<file path="src/rtl/johnson_dec_pkg.sv">
// Shared types and sizing helpers for the Johnson-code decoder.
package johnson_dec_pkg;

    typedef enum logic [1:0] {
        UNLOCKED = 2'd0,
        ACQUIRE  = 2'd1,
        LOCKED   = 2'd2
    } state_t;

    localparam int unsigned GOOD_CNT_W = 4;
    localparam int unsigned ERR_CNT_W  = 8;

    // Bits needed to hold a position 0..2N-1 of an N-bit Johnson counter.
    function automatic int unsigned index_width(input int unsigned width);
        return $clog2(2 * width);
    endfunction

endpackage

</file>
<file path="src/rtl/johnson_code_decode.sv">
// Combinational Johnson-code decoder: flags legal codes and gives their position.
module johnson_code_decode
    import johnson_dec_pkg::*;
#(
    parameter  int unsigned WIDTH = 4,
    localparam int unsigned IDX_W = index_width(WIDTH)
) (
    input  logic [WIDTH-1:0] code,
    output logic             legal,
    output logic [IDX_W-1:0] index
);

    logic [WIDTH-1:0] inv;
    logic [IDX_W-1:0] ones;

    // Rising half is LSB-justified ones; falling half is MSB-justified ones.
    always_comb begin
        inv  = ~code;
        ones = '0;
        for (int i = 0; i < int'(WIDTH); i++) begin
            ones = ones + IDX_W'(code[i]);
        end
        legal = 1'b0;
        index = '0;
        if (!code[WIDTH-1]) begin
            legal = ((code & (code + WIDTH'(1))) == '0);
            index = ones;
        end else begin
            legal = ((inv & (inv + WIDTH'(1))) == '0);
            index = IDX_W'(WIDTH) + (IDX_W'(WIDTH) - ones);
        end
    end

endmodule

</file>
<file path="src/rtl/johnson_decoder.sv">
// Johnson counter monitor: decodes samples, classifies steps and tracks lock.
// Optional saturating error counter built when JOHNSON_DEC_ERRCNT_EN is defined.
module johnson_decoder
    import johnson_dec_pkg::*;
#(
    parameter  int unsigned WIDTH      = 4,
    parameter  int unsigned LOCK_COUNT = 3,
    localparam int unsigned IDX_W      = index_width(WIDTH)
) (
    input  logic                 clk,
    input  logic                 reset,
    input  logic                 sample_en,
    input  logic [WIDTH-1:0]     q_in,
    output logic [IDX_W-1:0]     index,
    output logic                 idx_valid,
    output logic                 illegal,
    output logic                 step_err,
    output logic                 locked,
    output logic [ERR_CNT_W-1:0] err_count
);

    localparam int unsigned LAST_IDX = 2 * WIDTH - 1;

    state_t                state;
    state_t                state_next;
    logic                  dec_legal;
    logic [IDX_W-1:0]      dec_index;
    logic [IDX_W-1:0]      prev;
    logic [IDX_W-1:0]      prev_next;
    logic [IDX_W-1:0]      prev_inc;
    logic [IDX_W-1:0]      index_next;
    logic [GOOD_CNT_W-1:0] good_cnt;
    logic [GOOD_CNT_W-1:0] good_cnt_next;
    logic                  valid_next;
    logic                  illegal_next;
    logic                  step_err_next;
    logic                  is_hold;
    logic                  is_good;

    johnson_code_decode #(.WIDTH(WIDTH)) u_decode (
        .code  (q_in),
        .legal (dec_legal),
        .index (dec_index)
    );

    assign prev_inc = (prev == IDX_W'(LAST_IDX)) ? '0 : prev + IDX_W'(1);
    assign is_hold  = (dec_index == prev);
    assign is_good  = (dec_index == prev_inc);

    always_ff @(posedge clk) begin
        if (reset) begin
            state <= UNLOCKED;
        end else begin
            state <= state_next;
        end
    end

    // Lock acquisition: illegal codes always drop back to UNLOCKED.
    always_comb begin
        state_next = state;
        if (sample_en) begin
            if (!dec_legal) begin
                state_next = UNLOCKED;
            end else begin
                case (state)
                    UNLOCKED: state_next = ACQUIRE;
                    ACQUIRE: begin
                        if (is_good && (good_cnt + GOOD_CNT_W'(1) == GOOD_CNT_W'(LOCK_COUNT))) begin
                            state_next = LOCKED;
                        end
                    end
                    LOCKED: begin
                        if (!is_hold && !is_good) begin
                            state_next = ACQUIRE;
                        end
                    end
                    default: state_next = UNLOCKED;
                endcase
            end
        end
    end

    // Next values of the registered datapath and pulse outputs.
    always_comb begin
        index_next    = index;
        prev_next     = prev;
        good_cnt_next = good_cnt;
        valid_next    = 1'b0;
        illegal_next  = 1'b0;
        step_err_next = 1'b0;
        if (sample_en) begin
            if (!dec_legal) begin
                illegal_next  = 1'b1;
                good_cnt_next = '0;
            end else begin
                valid_next = 1'b1;
                index_next = dec_index;
                prev_next  = dec_index;
                case (state)
                    ACQUIRE, LOCKED: begin
                        if (is_good) begin
                            if (state == ACQUIRE) begin
                                good_cnt_next = good_cnt + GOOD_CNT_W'(1);
                            end
                        end else if (!is_hold) begin
                            step_err_next = 1'b1;
                            good_cnt_next = '0;
                        end
                    end
                    default: good_cnt_next = '0;
                endcase
            end
        end
    end

    always_ff @(posedge clk) begin
        if (reset) begin
            index     <= '0;
            prev      <= '0;
            good_cnt  <= '0;
            idx_valid <= 1'b0;
            illegal   <= 1'b0;
            step_err  <= 1'b0;
            locked    <= 1'b0;
        end else begin
            index     <= index_next;
            prev      <= prev_next;
            good_cnt  <= good_cnt_next;
            idx_valid <= valid_next;
            illegal   <= illegal_next;
            step_err  <= step_err_next;
            locked    <= (state_next == LOCKED);
        end
    end

`ifdef JOHNSON_DEC_ERRCNT_EN
    logic [ERR_CNT_W-1:0] err_q;

    // Counts each error pulse as it is issued; sticks at all-ones.
    always_ff @(posedge clk) begin
        if (reset) begin
            err_q <= '0;
        end else if ((illegal_next || step_err_next) && (err_q != '1)) begin
            err_q <= err_q + ERR_CNT_W'(1);
        end
    end

    assign err_count = err_q;
`else
    assign err_count = '0;
`endif

endmodule

</file>
<file path="config.mk">
export PLATFORM = ihp-sg13g2
export DESIGN_NAME = johnson_decoder
export DESIGN_NICKNAME = d
export VERILOG_FILES = /design/src/rtl/johnson_dec_pkg.sv /design/src/rtl/johnson_code_decode.sv /design/src/rtl/johnson_decoder.sv
export SDC_FILE = /design/constraint.sdc
export NUM_CORES = 1
export LEC_CHECK = 0
export ABC_CLOCK_PERIOD_IN_PS = 2400
export CELL_PAD_IN_SITES_DETAIL_PLACEMENT = 0
export CELL_PAD_IN_SITES_GLOBAL_PLACEMENT = 1
export CORE_ASPECT_RATIO = 0.9
export CORE_UTILIZATION = 30
export CTS_BUF_LIST = sg13g2_buf_4
export DETAILED_ROUTE_END_ITERATION = 16
export DONT_BUFFER_PORTS = 1
export GPL_ROUTABILITY_DRIVEN = 1
export PLACE_DENSITY_LB_ADDON = 0.12
export SLEW_MARGIN = 20
export SYNTH_ARGS = -nofsm -noshare
export SYNTH_HDL_FRONTEND = slang
export SYNTH_SLANG_ARGS = --single-unit
</file>
<file path="constraint.sdc">
create_clock -name clk -period 2.4 [get_ports clk]
set_clock_uncertainty 0.1 [all_clocks]
set_input_delay 0.36 -clock clk [delete_from_list [all_inputs] [get_ports clk]]
set_output_delay 0.36 -clock clk [all_outputs]
set_load 0.005 [all_outputs]
</file>
## Word level (Yosys, flattened, before mapping)

Cells that the tools add are included.

- Bits in registers: 13
- Bits of input ports: 7
- Output and inout port bits: 15
- Logic and storage cells: 59

- Add/sub/neg operators: 9
- Equality and inequality tests: 9
- Multiplexer cells: 16
- Bitwise operators: 6
- Reductions and logical operators: 12

Operators by type and width:

| cell | number |
|---|---|
| $mux 4 | 5 |
| $add 4x1->4 const B | 3 |
| $and 4x4->4 | 2 |
| $logic_not 4->1 | 2 |
| $mux 2 | 4 |
| $ne 4x4->1 const B | 2 |
| $add 3x1->3 | 2 |
| $eq 3x3->1 | 2 |
| $mux 3 | 2 |
| $pmux 2 s3 | 1 |
| $reduce_or 5->1 | 1 |
| $eq 2x2->1 const B | 2 |
| $eq 4x2->1 const B | 1 |
| $mux 1 | 4 |
| $not 4->4 | 1 |
| $reduce_or 2->1 | 2 |
| $add 3x1->3 const B | 1 |
| $add 3x3->3 const A | 1 |
| $eq 3x3->1 const B | 1 |
| $not 1->1 | 3 |
| $reduce_and 3->1 | 1 |
| $sub 3x3->3 const A | 1 |
| $add 1x1->2 | 1 |
| $eq 2x1->1 const B | 1 |
| 4 further kinds | 6 |

## Longest topological paths before layout

Gate-level depths: netlist (run 1).

- Depth in word-level cells: 14
- Gate-level depth with buffers: 10
- Mapped depth without buffers: 7

## Hierarchy

From an unflattened synthesis (run 1), not the netlist that was laid out.

- Cells, all modules: 118
- Area total of the unflattened synthesis: 1605.6 µm²

Modules (own cells, without submodules):

| module | times used | cells an instance | area each (µm²) | sequential area each (µm²) |
|---|---|---|---|---|
| johnson_decoder | 1 | 105 | 1469.5 | 636.9 |
| johnson_code_decode | 1 | 13 | 136.1 | 0.0 |

## Worst setup path after synthesis (run 1)

No wires, ideal clock.

- Path kind: input port to flip-flop
- From: in q_in[1]
- To: reg locked
- Setup time: 138 ps
- Arrival: 1480 ps
- Data required time: 2162 ps
- Setup slack: 682 ps
- Stages: 10
- Path buffers: 3
- Cells stage by stage: buf_16 -> and2_1 -> buf_4 -> a22oi_1 -> nand2_1 -> a221oi_1 -> and3_1 -> buf_8 -> a22oi_1 -> a221oi_1

- Word-level cells in the longest chain between the ends: 14
- Elaborated cells between the ends (all ways): 26
- Classes of those cells: add/sub (7); eq/ne (3); mux (7); bitwise (3); reduce/logical (6)

Ends and longest elaborated chain:

| item | RTL line | source |
|---|---|---|
| from (decl) | johnson_decoder.sv:13 | `input logic [WIDTH-1:0] q_in,` |
| $add 1x1->2 | johnson_code_decode.sv:21 | `ones = ones + IDX_W'(code[i]);` |
| $add 3x1->3 (2 in a row) | johnson_code_decode.sv:21 |  |
| $sub 3x3->3 | johnson_code_decode.sv:30 | `index = IDX_W'(WIDTH) + (IDX_W'(WIDTH) - ones);` |
| $add 3x3->3 | johnson_code_decode.sv:30 |  |
| $mux 3 | johnson_code_decode.sv:25 | `if (!code[WIDTH-1]) begin` |
| $eq 3x3->1 (on tied branches) | johnson_decoder.sv:47, johnson_decoder.sv:48 |  |
| $logic_not 1->1 (on tied branches) | - |  |
| $logic_and 1x1->1 | johnson_decoder.sv:73 | `if (!is_hold && !is_good) begin` |
| $mux 2 | johnson_decoder.sv:73 |  |
| $pmux 2 s3 | johnson_decoder.sv:65 | `case (state)` |
| $mux 2 (*) | johnson_decoder.sv:62 | `if (!dec_legal) begin` |
| $mux 2 (*) | johnson_decoder.sv:61 | `if (sample_en) begin` |
| $eq 2x2->1 (*) | johnson_decoder.sv:132 | `locked <= (state_next == LOCKED);` |
| to (signal assigned) | johnson_decoder.sv:132 |  |
| to (decl) | johnson_decoder.sv:18 | `output logic locked,` |

Every way passes the cells marked *; elsewhere a longest branch is shown, timed or not.
A chain may end at the register's enable or synchronous reset.

## Final worst setup path (run 1)

- From: in q_in[0]
- To: reg good_cnt[1]

- Word-level cells in the longest chain between the ends: 10
- Elaborated cells between the ends (all ways): 22
- Classes of those cells: add/sub (7); eq/ne (4); mux (5); bitwise (3); reduce/logical (3)

Ends and longest elaborated chain:

| item | RTL line | source |
|---|---|---|
| $add 1x1->2 | johnson_code_decode.sv:21 |  |
| $add 3x1->3 (2 in a row) | johnson_code_decode.sv:21 |  |
| $sub 3x3->3 | johnson_code_decode.sv:30 |  |
| $add 3x3->3 | johnson_code_decode.sv:30 |  |
| $mux 3 | johnson_code_decode.sv:25 |  |
| $eq 3x3->1 | johnson_decoder.sv:48 | `assign is_good = (dec_index == prev_inc);` |
| $mux 4 | johnson_decoder.sv:101 | `if (is_good) begin` |
| $mux 4 | johnson_decoder.sv:99 | `case (state)` |
| $mux 4 | johnson_decoder.sv:92 | `if (!dec_legal) begin` |
| to (signal assigned) | johnson_decoder.sv:128 | `good_cnt <= good_cnt_next;` |
| to (decl) | johnson_decoder.sv:32 | `logic [GOOD_CNT_W-1:0] good_cnt;` |

Parallel ways exist; a longest one is shown, timed or not.

==> results by group, run 1 <==
STA
  • Final Critical Period: 1.65 ns
  • Fmax: 605 MHz
  • Worst hold slack: 0.122 ns
  • Ratio of final minimum period to clock period: 68.8%
  • Final setup vio count: 0
  • Pins over their slew limit: 0
  • RSZ-0062 raised after global routing: false
  • Fin. Hold Viols: 0
  • Worst Max-Slew Pin Slew: 0.382 ns
  • Fin Setup TNS: 0 ns
  • Pins over their fanout limit: 0
  • Max-slew headroom: 84.8%

Floorplan
  • Initial core utilization: 31.2%
  • FP Rows: 21
  • DIE HEIGHT: 117 µm
  • DIE WIDTH: 126 µm
  • I/O Pins: 22
  • Core Region: 7200 µm²
  • DIE AREA: 14800 µm²
  • Well Taps: 0

Worst setup path
  • WP data required: 2.36 ns
  • Cells on worst reg2reg path: 8
  • FF-to-FF setup slack: 0.78 ns
  • Crit path kind: input port to flop
  • CP max FO: 9
  • CP arrival: 1.61 ns
  • CP endpoint kind: flop
  • Critical path launch point type: input port

Yosys
  • Cell Area, Synth: 2250 µm²
  • Area contributors post-synth: dfrbpq_1 (28%), nor2_1 (6.1%), nand2_1 (5.8%)
  • Avg Cell Area, Syn: 13.2 µm²
  • Leading area contributor after synthesis: dfrbpq_1
  • Commonest cells post-synth: nor2_1 (19), nand2_1 (18), a21oi_1 (14)
  • Dominant synthesized flop cell: dfrbpq_1
  • Flops & latches, synth: 13
  • Share of the synthesized area in the top cell type: 28.3%
  • Sequential-to-total area share from yosys stat: 28.3%
  • Count of cell types in the netlist: 32
  • Ys Warns: 1
  • Most numerous cell in the Yosys netlist: nor2_1
  • Gate Count Post-Synth: 170

Power
  • Clk network pwr share: 20.9%
  • Switching Power: 0.103 mW
  • Sequential share of power: 62.7%
  • IR drop worst, VDD: 1850 µV
  • Comb power frac: 16.4%
  • Tot Pwr: 0.485 mW
  • Leak: 316 nW
  • PD cells: 223 nW/µm²
  • Sw frac: 21.3%
  • Int Pwr: 0.382 mW

Clocking
  • Clock buffer depth: 2
  • # hold bufs at CTS: 0
  • CTS tree: done
  • CTS sink count: 13
  • H-tree levels: 1
  • Total CTS buffers: 3
  • Insertion delay to the later sink of the worst-skew pair: 0.18 ns
  • Setup Fix Bufs, Post-CTS: 0
  • Clk slew on worst S/H paths: 0.06 ns
  • CTS root buf: buf_4
  • Post-CTS resize count: 0

Routing
  • DR vias: 1110
  • Initial drt markers: 40
  • Residual DRC count: 0
  • Top sig layer: Metal4
  • Router iterations before antenna repair: 5
  • Metal3 wire len: 2220 µm
  • Wire per inst: 23.7 µm
  • WL Metal2: 1960 µm
  • Final WL: 4220 µm
  • Drt via density: 6.24
  • Antenna-violating nets left: 0
  • Metal4 wire len: 34 µm

Global route
  • Grt ovf: 0
  • Initial antenna violation count: 0
  • First-pass GRT wire length: 6840 µm
  • Total GRT Usage: 4.10%
  • Number of global-route vias before repair: 1111
  • Largest net degree at the start of global routing: 20

Worst hold path
  • Worst hold-check path type: input port to flop
  • Worst Hold Depth: 1

Place
  • RePlAce Congestion: 0.507
  • Port buffer count: 0
  • DP HPWL: 3240 µm

Finish
  • Antenna Cells: 0
  • Final #Nets: 186
  • Area growth syn-to-layout: -3.39%
  • Finished Core Util: 30.2%
  • Fraction of layout cells with a size suffix above 1: 4.49%

Job
  • Max-Cap Viols: 0

Status
  • Status: finished, final reports clean
## power groups by stage
stage | Sequential [mW] | Combinational, mW | Clock, mW
2_1_floorplan | 0.308 | 0.0892 | 0
3_3_place_gp | 0.309 | 0.0790 | 0
5_1_grt | 0.304 | 0.0907 | 0.117
3_5_place_dp | 0.309 | 0.0779 | 0
6_report | 0.304 | 0.0795 | 0.101
4_1_cts | 0.304 | 0.0785 | 0.106
## through the flow
stage,setup slack (ns),instances,area [µm²]
2_1_floorplan,0.682,189,2390
3_3_place_gp,0.577,174,2120
4_1_cts,0.743,178,2170
6_report,0.748,178,2170
3_5_place_dp,0.565,174,2120
5_1_grt,0.609,178,2170
## metal layers
metal   vias to the layer above  track usage [%]
Metal5                        -                0
Metal4                        0                0
Metal3                        7             7.88
Metal2                      524             8.52
Metal1                      579                -
## final cells by class
| class | instances | area, µm² |
|---|---|---|
| Clock inverter | 1 | 5.44 |
| Sequential cell | 13 | 637 |
| Timing Repair Buffer | 2 | 14.5 |
| Inverter | 8 | 43.5 |
| Clock buffer | 3 | 43.5 |
| Multi-Input combinational cell | 130 | 1280 |
| Fill cell | 508 | 5030 |
| Tie cell | 21 | 152 |
## final timing paths
path / start / end
setup / recovery: q_in[0] / good_cnt[1]
hold / removal: reset / prev[2]
setup reg to reg: prev[1] / good_cnt[1]
hold reg to reg: good_cnt[3] / good_cnt[3]
## flip-flops by register name (all words and copies together), names as in the netlist
register / cells
illegal: 1
idx_valid: 1
state: 2
prev: 3
step_err: 1
locked: 1
good_cnt: 4
## critical path, stage by stage
cell      delay [ns]
xor2_1          0.14
a21oi_1         0.10
nand2_1         0.06
a221oi_1        0.34
and3_1          0.27
buf_1           0.15
nand4_1         0.12
o21ai_1         0.06
## kinds of logic (layout without fill, tap and decap cells)
logic type	count (synthesis)	in the layout	synth area share, %
other	2	21	0.646
and+or+nand+nor	82	82	32.0
xor gates and xnor gates	10	10	6.46
buffers and inverters	25	14	14.3
AOI/OAI and AO/OA	35	35	15.6
muxes	3	3	2.58
DFF	13	13	28.3
## cells in the final DEF (no fill, tap or decap)
master / instances
nor2_1: 19
nand2_1: 18
a21oi_1: 14
dfrbpq_1: 13
tiehi: 13
nor3_1: 10
o21ai_1: 10
nor2b_1: 9
inv_1: 9
tielo: 8
a22oi_1: 6
xor2_1: 5
xnor2_1: 5
and2_1: 4
nand4_1: 4
and3_1: 3
nand2b_1: 3
a221oi_1: 3
nand3_1: 3
nor4_1: 3
buf_4: 3
or2_2: 2
mux2_2: 2
a21o_1: 2
buf_1: 2
or2_1: 1
nand3b_1: 1
mux2_1: 1
or4_1: 1
or4_2: 1
No activity file was read; power rests on OpenSTA's default activity.
==> run 2: changes to the inputs <==
ABC_CLOCK_PERIOD_IN_PS = 1500   (was 2400)
clock period = 1.5 ns   (was 2.4 ns; I/O delays follow)
==> run 2 against run 1 <==
Count of clock-buffer cells in the layout unchanged. Register-to-register slack got worse by 0.68 ns. Combinational power is 97% higher. Sequential share of layout area decreased by 2.2 points. Worst setup slack worse by 0.65 ns. Global-route usage up 0.062 points. Routed wire length rose by 5.2%. Flip-flop and latch count stayed put. Via count increased by 4.7%.
==> results by group, run 2 (same netlist as run 1, synthesis figures left out) <==
Finish
  • Antenna Cells: 0
  • Final #Nets: 204
  • Largest registers: good_cnt: 4 flops, prev: 3 flops, state: 2 flops
  • Fraction of layout cells with a size suffix above 1: 7.14%
  • Most common cell after layout, fill and taps aside: nor2_1
  • Most flops, register: good_cnt
  • Max FFs per register: 4
  • Most frequent cells in the layout: nor2_1 (19), nand2_1 (18), buf_1 (15), a21oi_1 (14), tiehi (13)
  • Fill cells: 502
  • Area growth syn-to-layout: 4.60%

Worst setup path
  • CP arrival: 1.35 ns
  • Critical path's most frequent cell: and3_2
  • Crit-path cells: and2_1, a221oi_1, and3_2, inv_1, and3_2, buf_8, or4_2, a21oi_1
  • Cells on worst reg2reg path: 8
  • CP endpoint kind: flop
  • WP data required: 1.45 ns
  • Crit path kind: flop to flop
  • RR Startpoint: prev[1]
  • Critical path launch point type: flop
  • CP max stage delay: 0.23 ns
  • FF-to-FF setup slack: 0.10 ns
  • Reg-to-reg critical path endpoint: state[0]
  • Slowest CP cell: dfrbpq_2
  • CP max FO: 7

STA
  • Ratio of final minimum period to clock period: 93.3%
  • Fin. Hold Viols: 0
  • Worst hold slack: 0.0630 ns
  • Final Critical Period: 1.40 ns
  • Setup ws final: 0.100 ns
  • Pins over their slew limit: 0
  • Max-slew headroom: 90.5%
  • RSZ-0062 raised after global routing: false
  • Final setup vio count: 0
  • Pins over their fanout limit: 0
  • Fmax: 714 MHz
  • Worst Max-Slew Pin Slew: 0.239 ns

Routing
  • Antenna-violating nets left: 0
  • Drt via density: 5.93
  • Residual DRC count: 0
  • DR vias: 1162
  • Final WL: 4440 µm
  • Wire per inst: 22.6 µm
  • Initial drt markers: 31
  • Router iterations before antenna repair: 4

Floorplan
  • Initial core utilization: 31.2%
  • DIE AREA: 14800 µm²
  • DIE WIDTH: 126 µm
  • I/O Pins: 22
  • Core Region: 7200 µm²
  • DIE HEIGHT: 117 µm
  • Well Taps: 0
  • FP Rows: 21

Power
  • Leak: 306 nW
  • IR drop worst, VDD: 2760 µV
  • PD cells: 338 nW/µm²

Global route
  • Number of global-route vias before repair: 1152
  • First-pass GRT wire length: 6900 µm
  • Initial antenna violation count: 0
  • Largest net degree at the start of global routing: 20
  • Grt ovf: 0
  • Total GRT Usage: 4.16%

Place
  • DP HPWL: 3510 µm
  • RePlAce Congestion: 0.512
  • Worst slack at placement: -0.000517 ns
  • Port buffer count: 0

Clocking
  • H-tree levels: 1
  • Total CTS buffers: 3
  • Clk slew on worst S/H paths: 0.05 ns
  • Insertion delay to the later sink of the worst-skew pair: 0.17 ns
  • CTS sink count: 13
  • Clock buffer depth: 2
  • CTS root buf: buf_4
  • CTS tree: done

Worst hold path
  • Min-delay src: sample_en
  • Hold Path End: prev[1]
  • Worst Hold Depth: 2
  • Worst hold-check path type: input port to flop

Status
  • Status: finished, final reports clean

Job
  • Max-Cap Viols: 0
## run 2: changes by cell type in the layout (fill, tap and decap cells not counted), sizes merged
cell	change
dlygate4sd3	+3
buf	+15
## run 2: through the flow
step / setup TNS [ns] / util, % / total power [mW] / cell area, µm² / cells
6_report: 0 / 32.7 / 0.796 / 2350 / 196
5_1_grt: 0 / 32.7 / 0.838 / 2350 / 196
4_1_cts: 0 / 32.1 / 0.794 / 2320 / 193
3_5_place_dp: -0.000517 / 31.0 / 0.638 / 2230 / 187
3_3_place_gp: 0 / 31.0 / 0.640 / 2230 / 187
2_1_floorplan: -0.102 / - / 0.636 / 2390 / 189
## run 2: power by group
part / internal, mW / switching [mW]
clock: 0.0758 / 0.0728
sequential: 0.481 / 0.00833
combinational: 0.0754 / 0.0820
total: 0.633 / 0.163
## run 2: layer usage
layer / global-route usage, % / vias to the layer above / wire length, µm
Metal1: - / 618 / -
Metal3: 7.54 / 12 / 2240
Metal2: 9.26 / 532 / 2160
Metal5: 0 / - / 0
Metal4: 0 / 0 / 29
## run 2: worst max path at each step
stage                     slack, ns  startpoint  depth (start not counted)        to
after global routing          0.001     prev[1]                          8  state[0]
after floorplan               -0.08     q_in[0]                          9    locked
after global placement        0.007     q_in[2]                          8  state[0]
final                          0.10     prev[1]                          8  state[0]
after CTS                     0.007     prev[1]                          8    locked
after detailed placement    -0.0005     q_in[2]                          8  state[0]
## run 2: repair_timing
| item | CTS | global route |
|---|---|---|
| endpoints found under the hold margin | 3 | 3 |
| hold buffers | 2 | 1 |
| gates resized for setup | 0 | 5 |
| setup endpoints to repair | 0 | 8 |
| setup buffers | 0 | 2 |
## run 2: final cells by class
cell class,count,area [µm²],area share (%)
multi-input cells,130,1280,54.2
flip-flops and latches,13,639,27.2
repair buffers,20,191,8.10
tie cells,21,152,6.48
inverters,8,45.4,1.93
clock buffers,3,43.5,1.85
clock inverters,1,5.44,0.231
## run 2: critical path: cells and delay by family, from the launching register on
| kind | cells | cell delay (ns) |
|---|---|---|
| compound gates | 2 | 0.22 |
| buf+inv | 2 | 0.14 |
| flops | 1 | 0.23 |
| simple gates | 4 | 0.58 |
